[src/rtl/sr04_pkg.sv]
// Shared definitions for the round-robin HC-SR04 scheduler: FSM encoding and width helpers.
package sr04_pkg;

  typedef enum logic [2:0] {
    S_IDLE = 3'd0,
    S_TRIG = 3'd1,
    S_WAIT = 3'd2,
    S_MEAS = 3'd3,
    S_GAP  = 3'd4
  } state_t;

  function automatic int ch_width(input int n);
    return (n > 1) ? $clog2(n) : 1;
  endfunction

  // Wide enough for the longest state duration counted in microseconds.
  function automatic int us_width(input int echo_us, input int gap_us, input int trig_us);
    int m;
    m = echo_us;
    m = (gap_us > m) ? gap_us : m;
    m = (trig_us > m) ? trig_us : m;
    return $clog2(m + 1);
  endfunction

endpackage

[src/rtl/prm_register_we.sv]
// Parameter/result register with write enable, cleared by reset.
module prm_register_we #(
  parameter int WIDTH = 8
) (
  input  logic             clk,
  input  logic             rst_n,
  input  logic             we,
  input  logic [WIDTH-1:0] d,
  output logic [WIDTH-1:0] q
);
  logic [WIDTH-1:0] data_q, data_d;

  assign q = data_q;

  // Load on write enable, otherwise hold.
  always_comb begin
    if (we) data_d = d;
    else    data_d = data_q;
  end

  // Storage register.
  always_ff @(posedge clk or negedge rst_n) begin
    if (!rst_n) data_q <= '0;
    else        data_q <= data_d;
  end
endmodule

[src/rtl/sr04_echo_sync.sv]
// Two-flop synchronizers for every echo pin plus edge detection on the selected channel.
module sr04_echo_sync #(
  parameter int CHANNELS = 4,
  parameter int CW       = 2
) (
  input  logic                clk,
  input  logic                rst_n,
  input  logic [CHANNELS-1:0] echo,
  input  logic [CW-1:0]       sel,
  output logic                rise,
  output logic                fall
);
  logic [CHANNELS-1:0] sync1_q, sync1_d, sync2_q, sync2_d;
  logic                prev_q, prev_d, cur;

  assign cur  = sync2_q[sel];
  assign rise = cur & ~prev_q;
  assign fall = ~cur & prev_q;

  // Synchronizer chain and previous-level tracking of the selected channel.
  always_comb begin
    sync1_d = echo;
    sync2_d = sync1_q;
    prev_d  = cur;
  end

  // Synchronizer and edge-detect registers.
  always_ff @(posedge clk or negedge rst_n) begin
    if (!rst_n) begin
      sync1_q <= '0;
      sync2_q <= '0;
      prev_q  <= 1'b0;
    end else begin
      sync1_q <= sync1_d;
      sync2_q <= sync2_d;
      prev_q  <= prev_d;
    end
  end
endmodule

[src/rtl/strobe_gen.sv]
// Periodic one-cycle strobe every PERIOD clocks; clr or a low en restarts the period.
module strobe_gen #(
  parameter int PERIOD = 50
) (
  input  logic clk,
  input  logic rst_n,
  input  logic en,
  input  logic clr,
  output logic strobe
);
  localparam int W = (PERIOD > 1) ? $clog2(PERIOD) : 1;
  localparam logic [W-1:0] LAST = W'(PERIOD - 1);

  logic [W-1:0] cnt_q, cnt_d;

  assign strobe = en && (cnt_q == LAST);

  // Next prescaler value.
  always_comb begin
    if (clr || !en) begin
      cnt_d = '0;
    end else if (cnt_q == LAST) begin
      cnt_d = '0;
    end else begin
      cnt_d = cnt_q + W'(1);
    end
  end

  // Prescaler register.
  always_ff @(posedge clk or negedge rst_n) begin
    if (!rst_n) cnt_q <= '0;
    else        cnt_q <= cnt_d;
  end
endmodule

[src/rtl/sr04_scheduler.sv]
// Round-robin HC-SR04 scheduler: fires one enabled sensor at a time, times its echo in cm
// and stores a per-channel result and timeout flag.
module sr04_scheduler
  import sr04_pkg::*;
#(
  parameter int CHANNELS         = 4,
  parameter int RANGE_WIDTH      = 16,
  parameter int DELAY_CLK_1US    = 50,
  parameter int DELAY_1US_1SM    = 58,
  parameter int DELAY_TRIGGER_US = 10,
  parameter int DELAY_ECHO_US    = 23200,
  parameter int DELAY_GAP_US     = 60000
) (
  input  logic                            clk,
  input  logic                            rst_n,
  input  logic [CHANNELS-1:0]             ch_en,
  input  logic [CHANNELS-1:0]             echo,
  output logic [CHANNELS-1:0]             trigger,
  output logic [CHANNELS*RANGE_WIDTH-1:0] range,
  output logic [CHANNELS-1:0]             timeout,
  output logic                            done,
  output logic [ch_width(CHANNELS)-1:0]   done_ch
);
  localparam int CW = ch_width(CHANNELS);
  localparam int UW = us_width(DELAY_ECHO_US, DELAY_GAP_US, DELAY_TRIGGER_US);
  localparam int RW = RANGE_WIDTH;

  state_t              state_q, state_d;
  logic [CW-1:0]       ch_q, ch_d, done_ch_q, done_ch_d, pick;
  logic [UW-1:0]       us_q, us_d, lim;
  logic [RW-1:0]       cnt_q, cnt_d, cnt_inc, wr_val;
  logic [CHANNELS-1:0] trig_q, trig_d;
  logic                done_q, done_d;
  logic                us_stb, cm_stb, us_end, clr, wr, wr_tmo, rise, fall;
  logic [RW:0]         res_q [CHANNELS];

  strobe_gen #(.PERIOD(DELAY_CLK_1US)) u_us_stb (
    .clk(clk), .rst_n(rst_n), .en(1'b1), .clr(clr), .strobe(us_stb)
  );

  strobe_gen #(.PERIOD(DELAY_CLK_1US * DELAY_1US_1SM)) u_cm_stb (
    .clk(clk), .rst_n(rst_n), .en(state_q == S_MEAS), .clr(clr), .strobe(cm_stb)
  );

  sr04_echo_sync #(.CHANNELS(CHANNELS), .CW(CW)) u_echo_sync (
    .clk(clk), .rst_n(rst_n), .echo(echo), .sel(ch_q), .rise(rise), .fall(fall)
  );

  for (genvar g = 0; g < CHANNELS; g++) begin : g_res
    prm_register_we #(.WIDTH(RW + 1)) u_res (
      .clk(clk), .rst_n(rst_n), .we(wr && (ch_q == CW'(g))),
      .d({wr_tmo, wr_val}), .q(res_q[g])
    );
  end

  // Unpack stored results onto the flat output buses.
  always_comb begin
    range   = '0;
    timeout = '0;
    for (int i = 0; i < CHANNELS; i++) begin
      range[i*RW +: RW] = res_q[i][RW-1:0];
      timeout[i]        = res_q[i][RW];
    end
  end

  // Lowest enabled channel at or above ch_q, wrapping; later (smaller) offsets win.
  always_comb begin
    pick = ch_q;
    for (int i = CHANNELS - 1; i >= 0; i--) begin
      pick = ch_en[CW'((int'(ch_q) + i) % CHANNELS)] ? CW'((int'(ch_q) + i) % CHANNELS) : pick;
    end
  end

  // FSM next state, result write decision and counter updates.
  always_comb begin
    state_d = state_q;
    ch_d    = ch_q;
    wr      = 1'b0;
    wr_tmo  = 1'b0;
    cnt_inc = (cm_stb && (cnt_q != '1)) ? cnt_q + RW'(1) : cnt_q;
    wr_val  = cnt_inc;
    case (state_q)
      S_TRIG:         lim = UW'(DELAY_TRIGGER_US - 1);
      S_WAIT, S_MEAS: lim = UW'(DELAY_ECHO_US - 1);
      default:        lim = UW'(DELAY_GAP_US - 1);
    endcase
    us_end = us_stb && (us_q == lim);
    case (state_q)
      S_IDLE: begin
        if (ch_en != '0) begin
          state_d = S_TRIG;
          ch_d    = pick;
        end else begin
          state_d = S_IDLE;
        end
      end
      S_TRIG: begin
        if (us_end) state_d = S_WAIT;
        else        state_d = S_TRIG;
      end
      S_WAIT: begin
        if (rise) begin
          state_d = S_MEAS;
        end else if (us_end) begin
          state_d = S_GAP;
          wr      = 1'b1;
          wr_tmo  = 1'b1;
          wr_val  = '0;
        end else begin
          state_d = S_WAIT;
        end
      end
      S_MEAS: begin
        // Result includes a cm strobe landing in the final MEAS cycle.
        if (fall || us_end) begin
          state_d = S_GAP;
          wr      = 1'b1;
          wr_tmo  = !fall;
        end else begin
          state_d = S_MEAS;
        end
      end
      S_GAP: begin
        if (us_end) begin
          state_d = S_IDLE;
          ch_d    = (ch_q == CW'(CHANNELS - 1)) ? '0 : ch_q + CW'(1);
        end else begin
          state_d = S_GAP;
        end
      end
      default: state_d = S_IDLE;
    endcase
    clr       = (state_d != state_q);
    us_d      = clr ? '0 : (us_stb ? us_q + UW'(1) : us_q);
    cnt_d     = clr ? '0 : cnt_inc;
    trig_d    = '0;
    if (state_q == S_TRIG) trig_d[ch_q] = 1'b1;
    else                   trig_d = '0;
    done_d    = wr;
    done_ch_d = wr ? ch_q : done_ch_q;
  end

  // FSM and registered outputs.
  always_ff @(posedge clk or negedge rst_n) begin
    if (!rst_n) begin
      state_q   <= S_IDLE;
      ch_q      <= '0;
      us_q      <= '0;
      cnt_q     <= '0;
      trig_q    <= '0;
      done_q    <= 1'b0;
      done_ch_q <= '0;
    end else begin
      state_q   <= state_d;
      ch_q      <= ch_d;
      us_q      <= us_d;
      cnt_q     <= cnt_d;
      trig_q    <= trig_d;
      done_q    <= done_d;
      done_ch_q <= done_ch_d;
    end
  end

  assign trigger = trig_q;
  assign done    = done_q;
  assign done_ch = done_ch_q;
endmodule
[config.mk]
export PLATFORM = ihp-sg13g2
export DESIGN_NAME = sr04_scheduler
export DESIGN_NICKNAME = d
export VERILOG_FILES = /design/src/rtl/sr04_pkg.sv /design/src/rtl/prm_register_we.sv /design/src/rtl/sr04_echo_sync.sv /design/src/rtl/strobe_gen.sv /design/src/rtl/sr04_scheduler.sv
export SDC_FILE = /design/constraint.sdc
export NUM_CORES = 1
export LEC_CHECK = 0
export BUFFER_PORTS_ARGS = -buffer_cell sg13g2_buf_2
export CORE_UTILIZATION = 54
export CTS_BUF_LIST = sg13g2_buf_8
export CTS_CLUSTER_DIAMETER = 100
export CTS_CLUSTER_SIZE = 8
export DETAILED_ROUTE_END_ITERATION = 7
export MAX_ROUTING_LAYER = Metal4
export PLACE_DENSITY = 0.83
export SYNTH_ARGS = -nofsm -noshare
export SYNTH_HDL_FRONTEND = slang
export SYNTH_SLANG_ARGS = --single-unit
[constraint.sdc]
create_clock -name clk -period 3.1 [get_ports clk]
set_clock_uncertainty 0.1 [all_clocks]
set_input_delay 0.62 -clock clk [delete_from_list [all_inputs] [get_ports clk]]
set_output_delay 0.62 -clock clk [all_outputs]
set_load 0.005 [all_outputs]
* Yosys cells after proc, flatten, opt, wreduce, memory -nomap -nowiden
Cells that the tools add are included.
** Word-level totals
- Output and inout bits :: 75
- Register bits :: 139
** Cells by class
- Bitwise gates (word level) :: 4
- Reductions and logical operators :: 19
- Muxes and demuxes :: 50
- Add/sub/neg operators :: 8
- Equality and inequality tests :: 16
- $lt $le $gt $ge :: 6
** Operators by type and width (number)
- $mux W16 :: 7
- $add A16 B1 Y16 const B :: 2
- $pmux W16 S2 :: 1
- $mux W12 :: 2
- $eq A16 B16 Y1 :: 1
- $lt A2 B4 Y1 const B :: 4
- $mux W2 :: 8
- $ne A16 B16 Y1 const B :: 1
- $mux W1 :: 15
- $pmux W3 S5 :: 1
- $add A12 B1 Y12 const B :: 1
- $eq A12 B12 Y1 const B :: 1
- $mux W3 :: 4
- $mux W6 :: 2
- $bmux W1 S2 :: 5
- $logic_and A1 B1 Y1 :: 8
- $add A6 B1 Y6 const B :: 1
- $eq A3 B2 Y1 const B :: 2
- $eq A6 B6 Y1 const B :: 1
- $ne A2 B2 Y1 const B :: 3
- $reduce_and A5 Y1 :: 1
- $add A2 B1 Y2 const B :: 2
- $add A2 B2 Y2 const B :: 2
- $eq A2 B2 Y1 const B :: 2
- other kinds (20) :: 26

* Logic depth before layout (Yosys ltp)
- Depth after elaboration :: 11
- Gate-level depth with buffers :: 12

* Hierarchy
Synthesis repeated with hierarchy kept, for this count alone.
** Unflattened totals
- Cell total of the unflattened synthesis :: 549
- Area, all modules :: 11840.6 µm²
** By module, submodules not included
- prm_register_we :: times used 4, sequential area each 832.8 µm², area each 1244.7 µm², cells each 36
- sr04_scheduler :: times used 1, sequential area each 2155.5 µm², area each 4762.6 µm², cells each 308
- strobe_gen at u_cm_stb :: times used 1, sequential area each 587.9 µm², area each 1063.2 µm², cells each 57
- strobe_gen at u_us_stb :: times used 1, sequential area each 293.9 µm², area each 538.9 µm², cells each 28
- sr04_echo_sync :: times used 1, sequential area each 440.9 µm², area each 497.1 µm², cells each 12

* Worst setup path before layout
No wires, ideal clock.
- Kind :: input -> register
- From :: input port ch_en[3]
- To :: register cnt_q[0]
- Required time :: 2.875 ns
- Buffers on the path :: 3
- Stages :: 9
- Data arrival time :: 1.419 ns
- Slack :: 1.456 ns
- Library setup time :: 0.125 ns
- Cells stage by stage :: buf_1 > nor4_1 > mux2_1 > nand2_1 > o21ai_1 > o21ai_1 > buf_2 > buf_8 > nor2_1
** Between the ends
- Cells in the longest elaborated chain, start to end :: 5
** Ends and longest elaborated chain
- start: declaration :: RTL line sr04_scheduler.sv:16 : input logic [CHANNELS-1:0] ch_en,
- $reduce_bool A4 Y1 :: RTL line sr04_scheduler.sv:90 : if (ch_en != '0) begin
- $mux W1 :: RTL line sr04_scheduler.sv:90
- $pmux W3 S5 :: RTL line sr04_scheduler.sv:88 : case (state_q)
- $ne A3 B3 Y1 :: RTL line sr04_scheduler.sv:133 : clr = (state_d != state_q);
- $mux W16 :: RTL line sr04_scheduler.sv:135 : cnt_d = clr ? '0 : cnt_inc;
- net cnt_d[0] :: RTL line sr04_scheduler.sv:31 : logic [RW-1:0] cnt_q, cnt_d, cnt_inc, wr_val;
- end signal: assignment :: RTL line sr04_scheduler.sv:157 : cnt_q <= cnt_d;
- end: declaration :: RTL line sr04_scheduler.sv:31
The timed path passes the listed nets, and every way through them passes these cells.
A chain may end at the register's enable or synchronous reset.

* Worst setup path after layout
- From :: register state_q[1]
- To :: register cnt_q[8]
** Between the ends
- Cells in the longest elaborated chain, start to end :: 10
** Ends and longest elaborated chain
- start: declaration :: RTL line sr04_scheduler.sv:28 : state_t state_q, state_d;
- start signal: assignment :: RTL line sr04_scheduler.sv:154 : state_q <= state_d;
- $eq A3 B2 Y1 (on tied branches) :: RTL line sr04_scheduler.sv:82, sr04_scheduler.sv:88, sr04_scheduler.sv:42
- $reduce_or A2 Y1 :: RTL line sr04_scheduler.sv:82 : case (state_q)
- $pmux W16 S2 :: RTL line sr04_scheduler.sv:82
- $eq A16 B16 Y1 :: RTL line sr04_scheduler.sv:87 : us_end = us_stb && (us_q == lim);
- $logic_and A1 B1 Y1 :: RTL line sr04_scheduler.sv:87
- $mux W3 or $logic_or A1 B1 Y1 (tied branches) :: RTL line sr04_scheduler.sv:104, sr04_scheduler.sv:115
- $mux W3 (on tied branches) :: RTL line sr04_scheduler.sv:102, sr04_scheduler.sv:115
- $pmux W3 S5 :: RTL line sr04_scheduler.sv:88
- $ne A3 B3 Y1 :: RTL line sr04_scheduler.sv:133
- $mux W16 (*) :: RTL line sr04_scheduler.sv:135
- net cnt_d[8] :: RTL line sr04_scheduler.sv:31
The timed path passes the listed nets; every way through them passes the cells marked *.

==> flow_metrics.tcl <==
set metrics [dict create \
    cp_max_fo 8 \
    syn-cell-area_um2 12000 \
    min_from "u_echo_sync.sync1_q[2]$_DFF_PN0_" \
    post-dp-hpwl_um 17400 \
    whs_endpoint "u_echo_sync.sync2_q[2]$_DFF_PN0_" \
    fill_cells 987 \
    via_per_inst 6.60 \
    cts_buffers 49 \
    r2r_end "cnt_q[8]$_DFF_PN0_" \
    min_period_ps 2480 \
    ir_drop_mv 4.43 \
    p_per_area_nw_per_um2 344 \
    cts_resized 0 \
    r2r-start "state_q[1]$_DFF_PN0_" \
    final_common_cell "dfrbpq_1" \
    drc 0 \
    cts.clk_slew.worst_paths_ps 30 \
    syn_inst 644 \
    num_vias 5222 \
    area_delta_synth_final_pct 15.0 \
    final_area_um2 13700 \
    worstMarginPinSlew_ps 455 \
    cts_setup_buffers 0 \
    die_h_um 184 \
    fin_nets 792 \
    fmax_ghz 0.404 \
    layout_common_cells "139 x dfrbpq_1, 100 x o21ai_1, 89 x nor2_1, 84 x buf_2, 59 x buf_1" \
    cp_slowest_cell "o21ai_1" \
    row_count 38 \
    min_path_cells 0 \
    maxCapViolCount 0 \
    dr.pass1.iters 4 \
    outcome "complete, but fails checks" \
    synth_nets 654 \
    maxSlewViolCount 0 \
    antenna_found_initial 0 \
    clock-sinks 139 \
    rsz0062_at_grt "false" \
    yosysWarnings 1 \
    required_ps 3170 \
    dpl_cell_area_um2 12500 \
    drt_iter0_drc 408 \
    wl_um 23700 \
    avgSynthCellArea_um2 18.6 \
    finalHoldViolCount 0 \
    n_tap_cell 0 \
    die_w_um 184 \
    gp_congestion 0.664 \
    grt_pass1_wl_um 37200 \
    wirelength_metal2_um 11600 \
    critPathMaxStageDelay_ps 380 \
    violations "fanout limit" \
    rr_worst_depth 10 \
    synth_top_flop_cell "dfrbpq_1" \
    h-tree-depth 5 \
    grt_max_degree 17 \
    ys_ff_latch 139 \
    crit_type "register to register" \
    setup_tns_ps 0 \
    metal4_length_um 1100 \
    worstSetupEndpointType "register" \
    cts_buffer_depth 3 \
    clk_latency_ps 300 \
    cts_hold_buf 0 \
    cpMostUsedCell "buf_1" \
    port_buffers 84 \
    track_usage 0.133 \
    slew_headroom 0.819 \
    seq_area_frac_synth 0.570 \
    wl_per_cell_um 29.9 \
    wl_metal3_um 10900 \
    p_leak_nw 569 \
    start_util 0.561 \
    start_kind "register" \
    grt_pass1_vias 5266 \
    min_period_over_period 0.798 \
    crit_chain "buf_1 -> nor2b_2 -> mux2_1 -> nand4_1 -> nor3_1 -> buf_1 -> nor3_1 -> o21ai_1 -> buf_1 -> nor2_1" \
    core-area_um2 21300 \
    grt_overflow 0 \
    n_antenna_cell 0 \
    cp.arrival_ps 2540 \
    drv_fanout 1 \
    drive_gt1_frac 0.196 \
    cts_tree "done" \
    final_antenna_net_count 0 \
    hp-class "register to register" \
    finalSetupViolations 0 \
    dieArea_um2 33800 \
    cts_root_buf "buf_8" \
    r2r_setup_slack_ps 620 \
    num_io_pins 85 \
    synth_cell_types 36 \
]
[flip-flops by register name, indices dropped and copies added, names as in the netlist]
| name | flops |
|---|---|
| u_us_stb.cnt_q | 6 |
| us_q | 16 |
| done_ch | 2 |
| state_q | 3 |
| u_echo_sync.sync2_q | 4 |
| u_cm_stb.cnt_q | 12 |
| ch_q | 2 |
| cnt_q | 16 |
| trigger | 4 |
| done | 1 |
| u_echo_sync.sync1_q | 4 |
| g_res.u_res.q | 68 |
| u_echo_sync.prev_q | 1 |
[final cells by class]
type / count / area (µm²) / share of cell area
Timing Repair Buffer: 143 / 1190 / 0.0866
Clock buffer: 49 / 1160 / 0.0841
Sequential cell: 139 / 6810 / 0.495
Multi-Input combinational cell: 434 / 4450 / 0.324
Inverter: 15 / 81.6 / 0.00594
Clock inverter: 11 / 59.9 / 0.00436
[worst max-delay path by stage]
stage,start,to,cells past startpoint
2_1_floorplan,ch_en[3],cnt_q[0]$_DFF_PN0_,9
3_3_place_gp,state_q[1]$_DFF_PN0_,cnt_q[13]$_DFF_PN0_,10
3_5_place_dp,state_q[1]$_DFF_PN0_,cnt_q[6]$_DFF_PN0_,10
4_1_cts,state_q[1]$_DFF_PN0_,cnt_q[11]$_DFF_PN0_,10
5_1_grt,state_q[1]$_DFF_PN0_,cnt_q[10]$_DFF_PN0_,10
6_report,state_q[1]$_DFF_PN0_,cnt_q[8]$_DFF_PN0_,10
[Yosys cell counts (2+ instances only)]
cell type,count,area (µm²)
o21ai_1,100,907
nand3b_1,14,178
or4_1,2,29.0
mux4_1,2,76.2
buf_1,27,196
inv_1,15,81.6
mux2_1,5,90.7
nand3_1,9,81.6
xor2_1,20,290
nor2_1,89,646
and3_1,5,63.5
nor4_2,2,43.5
nor3_2,2,32.7
nand4_1,11,120
nand2b_2,12,174
buf_4,13,189
xnor2_1,26,377
nor3_1,26,236
or2_1,8,72.6
buf_8,6,142
a22oi_1,6,65.1
nand2_1,28,203
buf_2,10,90.7
a21oi_1,3,27.2
nor4_1,12,131
nor2b_2,3,38.1
dfrbpq_1,139,6810
nor2b_1,7,63.5
and2_1,3,27.2
a21o_1,20,254
and4_1,5,72.6
or3_1,3,38.1
nand2b_1,8,72.6
[per-stage QoR]
stage | instances | util | hold WS (ps) | setup WS, ps | total power [W]
CTS | 791 | 0.645 | 92.7 | 662 | 0.00473
detailed placement | 731 | 0.588 | 86.2 | 677 | 0.00298
global route | 791 | 0.645 | 99.3 | 424 | 0.00487
floorplan | 644 | - | 83.6 | 1460 | 0.00286
global placement | 731 | 0.588 | 84.9 | 895 | 0.00296
finish | 791 | 0.645 | 91.5 | 625 | 0.00473
[cells by family (layout without fill, tap and decap cells)]
family	Yosys count	count (layout)	share of synthesized area
simple gates	251	251	0.196
buf+inv	71	218	0.0584
xor+xnor	46	46	0.0559
mux	7	7	0.0140
compound gates	130	130	0.106
flops	139	139	0.570
[power by group]
part	switching, W	internal (W)	total (W)
combinational	0.000245	0.000142	0.000387
clock	0.000592	0.00116	0.00176
sequential	0.0000475	0.00254	0.00258
total	0.000885	0.00384	0.00473
[metal layers]
metal | vias to the layer above | track usage | share of wire
Metal2 | 2450 | 0.234 | 0.49
Metal4 | 0 | 0.00598 | 0.046
Metal3 | 192 | 0.154 | 0.46
Metal5 | - | - | 0
Metal1 | 2580 | - | -
[critical path: cells and delay by family, from the launching register on]
family	cells	cell delay, ps
DFF	1	190
muxes	1	120
and+or+nand+nor	5	910
AOI/OAI and AO/OA	1	380
buffers and inverters	3	630
Power figures use the tool's default switching activity.
